`config.mk`:
```
export PLATFORM = ihp-sg13g2
export DESIGN_NAME = alu_bist_ctrl
export DESIGN_NICKNAME = d
export VERILOG_FILES = /design/src/rtl/alu_pkg.sv /design/src/rtl/alu_golden.sv /design/src/rtl/alu_bist_ctrl.sv
export SDC_FILE = /design/constraint.sdc
export NUM_CORES = 1
export LEC_CHECK = 0
export ABC_AREA = 0
export BUFFER_PORTS_ARGS = -buffer_cell sg13g2_buf_2
export CAP_MARGIN = 40
export CORE_ASPECT_RATIO = 0.8
export CORE_MARGIN = 20
export CORE_UTILIZATION = 40
export DETAILED_ROUTE_END_ITERATION = 8
export PLACE_DENSITY = 0.72
export REMOVE_ABC_BUFFERS = 1
export SLEW_MARGIN = 40
export SYNTH_ARGS = -nofsm -noshare
export SYNTH_HDL_FRONTEND = slang
export SYNTH_SLANG_ARGS = --single-unit
```
`constraint.sdc`:
```
create_clock -name clk -period 1.65 [get_ports clk]
set_input_delay 0.33 -clock clk [delete_from_list [all_inputs] [get_ports clk]]
set_output_delay 0.33 -clock clk [all_outputs]
set_load 0.01 [all_outputs]
```
`src/rtl/alu_pkg.sv`:
```
// Shared definitions for the 4-bit ALU BIST: op encodings, controller states,
// first-failure record and the golden reference function.
package alu_pkg;

  localparam logic [2:0] OP_ADD = 3'd0;
  localparam logic [2:0] OP_SUB = 3'd1;
  localparam logic [2:0] OP_AND = 3'd2;
  localparam logic [2:0] OP_OR  = 3'd3;
  localparam logic [2:0] OP_XOR = 3'd4;
  localparam logic [2:0] OP_NOT = 3'd5;
  localparam logic [2:0] OP_SHL = 3'd6;
  localparam logic [2:0] OP_SHR = 3'd7;

  localparam int          IDX_W    = 11;
  localparam logic [10:0] IDX_LAST = 11'h7ff;

  typedef enum logic [1:0] {
    ST_IDLE  = 2'd0,
    ST_APPLY = 2'd1,
    ST_CHECK = 2'd2,
    ST_DONE  = 2'd3
  } bist_state_t;

  typedef struct packed {
    logic [3:0] a;
    logic [3:0] b;
    logic [2:0] op;
    logic [3:0] y;
  } fail_rec_t;

  // All results are mod 16; shifts drop the outgoing bit and shift in zero.
  function automatic logic [3:0] alu_ref(input logic [3:0] a, input logic [3:0] b,
                                         input logic [2:0] op);
    logic [3:0] r;
    r = 4'd0;
    case (op)
      OP_ADD: r = a + b;
      OP_SUB: r = a - b;
      OP_AND: r = a & b;
      OP_OR:  r = a | b;
      OP_XOR: r = a ^ b;
      OP_NOT: r = ~a;
      OP_SHL: r = {a[2:0], 1'b0};
      OP_SHR: r = {1'b0, a[3:1]};
      default: r = 4'd0;
    endcase
    return r;
  endfunction

endpackage

```
`src/rtl/alu_golden.sv`:
```
// Combinational golden ALU model; wraps alu_ref so the controller and
// benches share a single definition of correct behaviour.
module alu_golden
  import alu_pkg::*;
(
  input  logic [3:0] a,
  input  logic [3:0] b,
  input  logic [2:0] op,
  output logic [3:0] y
);

  assign y = alu_ref(a, b, op);

endmodule

```
`src/rtl/alu_bist_ctrl.sv`:
```
// Closed-loop BIST for the 4-bit ALU: sweeps all {A,B,op} vectors, checks Y
// against the golden model, counts mismatches and records the first failure.
module alu_bist_ctrl
  import alu_pkg::*;
#(
  parameter int SETTLE_CYCLES = 1,   // legal range 1..15
  parameter int ERR_W         = 12,
  parameter bit STOP_ON_FAIL  = 1'b0
) (
  input  logic             clk,
  input  logic             rst_n,
  input  logic             start,
  output logic             busy,
  output logic             done,
  output logic             pass,
  output logic [ERR_W-1:0] err_count,
  output logic [3:0]       fail_a,
  output logic [3:0]       fail_b,
  output logic [2:0]       fail_op,
  output logic [3:0]       fail_y,
  output logic [3:0]       alu_a,
  output logic [3:0]       alu_b,
  output logic [2:0]       alu_op,
  input  logic [3:0]       alu_y
);

  localparam logic [3:0] SETTLE_LAST = 4'(SETTLE_CYCLES - 1);

  bist_state_t      state, state_nxt;
  logic [IDX_W-1:0] idx;
  logic [3:0]       scnt;
  logic [ERR_W-1:0] err_q;
  fail_rec_t        fail_q;

  logic [3:0] gold_y;
  logic       launch, settle_end, mismatch, last_vec, finish;

  // Stimulus comes straight from the index register, so it cannot glitch
  // while the ALU output settles.
  assign alu_op = idx[2:0];
  assign alu_b  = idx[6:3];
  assign alu_a  = idx[10:7];

  alu_golden u_gold (
    .a  (alu_a),
    .b  (alu_b),
    .op (alu_op),
    .y  (gold_y)
  );

  assign launch     = start && (state == ST_IDLE || state == ST_DONE);
  assign settle_end = (scnt == SETTLE_LAST);
  assign mismatch   = (alu_y != gold_y);
  assign last_vec   = (idx == IDX_LAST);
  assign finish     = last_vec || (STOP_ON_FAIL && mismatch);

  always_ff @(posedge clk or negedge rst_n) begin
    if (!rst_n) state <= ST_IDLE;
    else        state <= state_nxt;
  end

  always_comb begin
    state_nxt = state;
    case (state)
      ST_IDLE:  if (start)      state_nxt = ST_APPLY;
      ST_APPLY: if (settle_end) state_nxt = ST_CHECK;
      ST_CHECK: state_nxt = finish ? ST_DONE : ST_APPLY;
      ST_DONE:  if (start)      state_nxt = ST_APPLY;
      default:  state_nxt = ST_IDLE;
    endcase
  end

  always_comb begin
    busy = (state == ST_APPLY) || (state == ST_CHECK);
    done = (state == ST_DONE);
    pass = done && (err_q == '0);
  end

  // Vector index, settle timer, error counter and first-failure capture.
  always_ff @(posedge clk or negedge rst_n) begin
    if (!rst_n) begin
      idx    <= '0;
      scnt   <= '0;
      err_q  <= '0;
      fail_q <= '0;
    end else if (launch) begin
      idx    <= '0;
      scnt   <= '0;
      err_q  <= '0;
      fail_q <= '0;
    end else begin
      case (state)
        ST_APPLY: scnt <= settle_end ? 4'd0 : scnt + 4'd1;
        ST_CHECK: begin
          if (mismatch) begin
            if (err_q != '1) err_q <= err_q + 1'b1;
            // A zero count means nothing has failed yet in this run.
            if (err_q == '0) fail_q <= '{a: alu_a, b: alu_b, op: alu_op, y: alu_y};
          end
          if (!finish) idx <= idx + 11'd1;
        end
        default: ;
      endcase
    end
  end

  assign err_count = err_q;
  assign fail_a    = fail_q.a;
  assign fail_b    = fail_q.b;
  assign fail_op   = fail_q.op;
  assign fail_y    = fail_q.y;

endmodule

```
### Word level (Yosys, flattened, before mapping)

Cells that the tools add are included.
W data, S select, Z words.

| word-level totals | value |
|---|---|
| register bits after elaboration | 44 |
| bits of input ports | 7 |
| word-level logic and storage cells | 70 |
| output and inout bits | 41 |

| cells by class | value |
|---|---|
| add/sub/neg operators | 5 |
| mux-type cells | 19 |
| bitwise gates (word level) | 4 |
| equality and inequality tests | 16 |
| reductions and logical operators | 18 |

Operator list:

| operator | number |
|---|---|
| $mux W15 | 4 |
| $mux W12 | 4 |
| $mux W11 | 3 |
| $pmux W4 S8 | 1 |
| $add A12 B1 Y12 const B | 1 |
| $eq A3 B3 Y1 const B | 4 |
| $logic_not A12 Y1 | 1 |
| $mux W4 | 3 |
| $ne A12 B12 Y1 const B | 1 |
| $add A11 B1 Y11 const B | 1 |
| $eq A11 B11 Y1 const B | 1 |
| $reduce_bool A2 Y1 | 5 |
| $eq A3 B2 Y1 const B | 2 |
| $mux W2 | 3 |
| $pmux W2 S3 | 1 |
| $reduce_and A3 Y1 | 2 |
| $add A4 B1 Y4 const B | 1 |
| $add A4 B4 Y4 | 1 |
| $and A4 B4 Y4 | 1 |
| $eq A2 B2 Y1 const B | 2 |
| $logic_not A4 Y1 | 1 |
| $ne A2 B2 Y1 const B | 2 |
| $ne A4 B4 Y1 | 1 |
| $not A4 Y4 | 1 |
| 12 further kinds | 15 |

### Logic depth before layout (Yosys ltp)

| logic depth | value |
|---|---|
| word-level depth | 6 |
| depth in mapped cells | 13 |
| depth with buffers taken out | 8 |

### By module

From an unflattened synthesis, not the netlist that was laid out.

| unflattened totals | value |
|---|---|
| cell total of the unflattened synthesis | 337 |
| area, all modules | 4895.0 µm² |

Modules (own cells, without submodules):

| module | cells an instance | area an instance (µm²) | times used | seq. area each (µm²) |
|---|---|---|---|---|
| alu_bist_ctrl | 255 | 4095.0 | 1 | 2155.5 |
| alu_golden | 82 | 800.0 | 1 | 0.0 |

### Worst setup path before layout

No wires, ideal clock.

| timing | value |
|---|---|
| path type | register to register |
| start point | register idx[8] |
| end point | register fail_q, in the netlist fail_a[0] |
| period minus slack after synthesis | 1.785 ns |
| arrival time | 1.663 ns |
| setup time | 0.122 ns |
| cell stages (with the launch flop) | 13 |
| path buffers | 4 |
| path slack | -0.135 ns |
| data required time | 1.528 ns |
| cell sequence | dfrbpq_1 -> buf_2 -> nand2b_1 -> a21oi_1 -> nor4_1 -> xor2_1 -> or4_1 -> a221oi_1 -> buf_2 -> a21o_1 -> buf_8 -> buf_16 -> mux2_1 |

| on the way | value |
|---|---|
| cells in the longest elaborated chain, start to end | 5 |
| elaborated cells between the ends (all ways) | 10 |
| those cells by class | 2 x add/sub; 1 x eq/ne; 1 x mux; 4 x bitwise; 2 x reduce/logical |

RTL lines:

| item | line | RTL |
|---|---|---|
| from (decl) | alu_bist_ctrl.sv:30 | `logic [IDX_W-1:0] idx;` |
| from (signal assigned) | alu_bist_ctrl.sv:100 | `if (!finish) idx <= idx + 11'd1;` |
| $sub A4 B4 Y4, or another cell as far along | alu_pkg.sv:38 | `OP_SUB: r = a - b;` |
| $pmux W4 S8 (*) | alu_pkg.sv:36 | `case (op)` |
| $ne A4 B4 Y1 (*) | alu_bist_ctrl.sv:53 | `assign mismatch = (alu_y != gold_y);` |
| $reduce_bool A2 Y1 (no source line) (*) | -- |  |
| $reduce_and A3 Y1 (no source line) (*) | -- |  |
| to (signal assigned) | alu_bist_ctrl.sv:98 | `if (err_q == '0) fail_q <= '{a: alu_a, b: alu_b, op: alu_op, y: alu_y};` |
| to (decl) | alu_bist_ctrl.sv:33 | `fail_rec_t fail_q;` |

Mark *: on every way between the ends. The rest lies on a longest branch, timed or not.
A chain may end at the register's enable or synchronous reset.

### Worst setup path in the final report

| timing | value |
|---|---|
| start point | register idx[2] |
| end point | register fail_q, in the netlist fail_y[0] |

| on the way | value |
|---|---|
| cells in the longest elaborated chain, start to end | 5 |
| elaborated cells between the ends (all ways) | 12 |
| those cells by class | 8 x eq/ne; 1 x mux; 3 x reduce/logical |

RTL lines:

| item | line |
|---|---|
| $eq A3 B3 Y1, or another cell as far along | alu_pkg.sv:36 |
| $pmux W4 S8 (*) | alu_pkg.sv:36 |
| $ne A4 B4 Y1 (*) | alu_bist_ctrl.sv:53 |
| $reduce_bool A2 Y1 (no source line) (*) | -- |
| $reduce_and A3 Y1 (no source line) (*) | -- |

Marked as above.

==> impl_metrics.yaml <==
logic_synthesis:
  netlist_area_sq_um: 5680
  yosys_register_bits: 44
  yosys.cell_count.top_type: "dfrbpq_1"
  synth_common_cells: "dfrbpq_1, nor2_1, nand3_1, o21ai_1, nand2_1"
  avgSynthCellArea_sq_um: 14.6
  synth.distinct_cells: 32
  synth_area_leader_cell: "dfrbpq_1"
  synth.top_cell.area_share: 0.379
  synth_cells: 390
  synthTopCellsByArea: "dfrbpq_1, mux2_1, nand3_1, nor2_1, o21ai_1"
  ys_seq_area_frac: 0.379
  yosys_warnings: 1
  synth-main-ff-cell: "dfrbpq_1"
floorplan:
  dieHeight_um: 147
  core_area_sq_um: 13600
  die_area_sq_um: 25400
  pin_count: 48
  initial_core_util: 0.419
  tap_cells: 0
  rows: 27
  die-width_um: 173
layout:
  final-seq-area_sq_um: 2170
  diodes: 0
  area_growth_syn_to_layout_pct: 27.4
  layout-drive-gt1-share: 0.222
  final_nets: 549
  fin_cells: 544
  multi_input_area_sq_um: 3180
  final.fill_count: 787
  final_area_sq_um: 7240
clocking:
  insertion_delay_ps: 240
  ctsHoldBuffers: 0
  cts_buffer_depth: 2
  cts.sinks: 44
  cts.clk_slew.worst_paths_ps: 50
  htree_levels: 3
  cts_made_buffers: 9
  cts_root_buf: "buf_4"
  cts_tree: "built"
placed_design:
  dp_slack_ps: -268
  gp_congestion: 0.510
  dp_hpwl_mm: 10.1
  place_area_sq_um: 6590
  port_buffers: 47
  dp.cells: 504
sta:
  setup_viol: 27
  fanout_violations: 0
  final.setup.worst_slack_ps: -144
  skew_ps: 8.86
  max_freq_mhz: 557
  worst_pin_slew_ps: 248
  maxSlewHeadroom: 0.901
  layout_min_cycle_time_ps: 1790
  whs_ps: 319
  period_share: 1.09
  rsz0062_at_grt: "yes"
  hold_viol_final: 0
  slew_viol_final: 0
critical_path:
  cp.arrival_ps: 1910
  required_ps: 1770
  critPathCaptureType: "register"
  worstPathMaxFanout: 8
  critPathKind: "reg -> reg"
  startpoint_type: "register"
routing:
  via_count: 3301
  drt-metal2-wl_mm: 6.96
  antenna_left: 0
  drt_pass1_iterations: 4
  wl_metal4_um: 534
  wl_mm: 13.4
  route.detailed.drc: 0
  drt-initial-drc-count: 246
  wl_per_cell_um: 24.7
  via_per_inst: 6.07
  metal3_length_mm: 5.86
global_route:
  grt_usage: 0.0707
  grt_pass1_wl_mm: 20.9
  grt-ovfl-total: 0
  grt_pass1_vias: 3250
  antenna_found_initial: 0
  grt_max_degree: 9
min_path:
  holdCritPathClass: "in -> async"
pwr:
  ir_drop_mv: 4.41
  p_per_area_nw_per_um2: 339
  p_leak_nw: 437
run_status:
  failed_checks: "setup timing"
  status: "finished with violations"
flow_run:
  cap_violations: 0
## worst max-delay path: stages (launching register included)
cell and delay [ps]:
dfrbpq_2 230, buf_1 90, buf_1 70, inv_1 50
nor4_2 160, nor4_2 80, xor2_1 110, or4_1 230
a221oi_1 210, a21o_2 200, buf_8 100, mux2_1 160
## kinds of logic after synthesis
family | share of synthesized area
flops | 0.379
xor+xnor | 0.0332
compound gates | 0.147
mux | 0.0671
buf+inv | 0.0824
simple gates | 0.292
## repair_timing
item,4_1_cts,5_1_grt
endpoints found under the hold margin,0,0
setup buffers,14,13
resized for setup,37,15
pin swaps,15,27
setup endpoints to repair,29,36
## layout make-up
cell class              instances  area share
inverters                      20      0.0153
repair buffers                172       0.225
clock buffers                   9      0.0180
clock inverters                 4     0.00301
multi-input cells             295       0.439
flip-flops and latches         44       0.299
## layer usage
layer | vias to the layer above | global-route usage | part of all wire
Metal1 | 1708 | - | -
Metal2 | 1470 | 0.178 | 0.52
Metal3 | 113 | 0.113 | 0.44
Metal4 | 10 | 0 | 0.040
Metal5 | - | 0 | 0.0048
## placed cells by master, fill, tap and decap left out, types with 9 or more instances in the layout
cell,synthesis,routed
and2_1,12,11
buf_4,5,12
buf_8,3,12
o21ai_1,28,28
mux2_1,21,21
a22oi_1,9,9
nand3_1,32,32
nand4_1,10,10
or2_1,10,9
buf_1,16,88
nand2_1,24,22
nor2_1,37,37
buf_2,6,68
a21o_1,16,15
a21oi_1,21,18
nand2b_1,15,14
inv_1,20,23
dfrbpq_1,44,37
## sequential cells by signal, indices dropped and copies added (netlist names)
name / cells
err_count: 12
fail_a: 4
fail_b: 4
fail_op: 3
fail_y: 4
idx: 11
scnt: 4
state: 2
## through the flow
step	power [mW]	setup TNS, ps	util
5_1_grt	2.55	-5040	0.533
3_5_place_dp	2.01	-5040	0.486
4_1_cts	2.47	-1830	0.520
2_1_floorplan	1.82	-17860	-
6_report	2.45	-3190	0.533
3_3_place_gp	2.00	-4090	0.486
## final timing paths
path	startpoint	endpoint	slack (ps)	cells past startpoint
setup / recovery	idx[2]	fail_y[0]	-140	11
hold / removal	rst_n	err_count[11]	320	1
setup reg to reg	idx[2]	fail_y[0]	-140	11
hold reg to reg	fail_y[2]	fail_y[2]	320	1
max in group asynchronous	rst_n	fail_a[1]	880	3
min in group clk	fail_y[2]	fail_y[2]	320	1
## where the power goes
group	internal (mW)	switching [mW]
Clock	0.208	0.252
Sequential	1.57	0.106
Combinational	0.147	0.167
Total	1.93	0.525
Power figures use the tool's default switching activity.
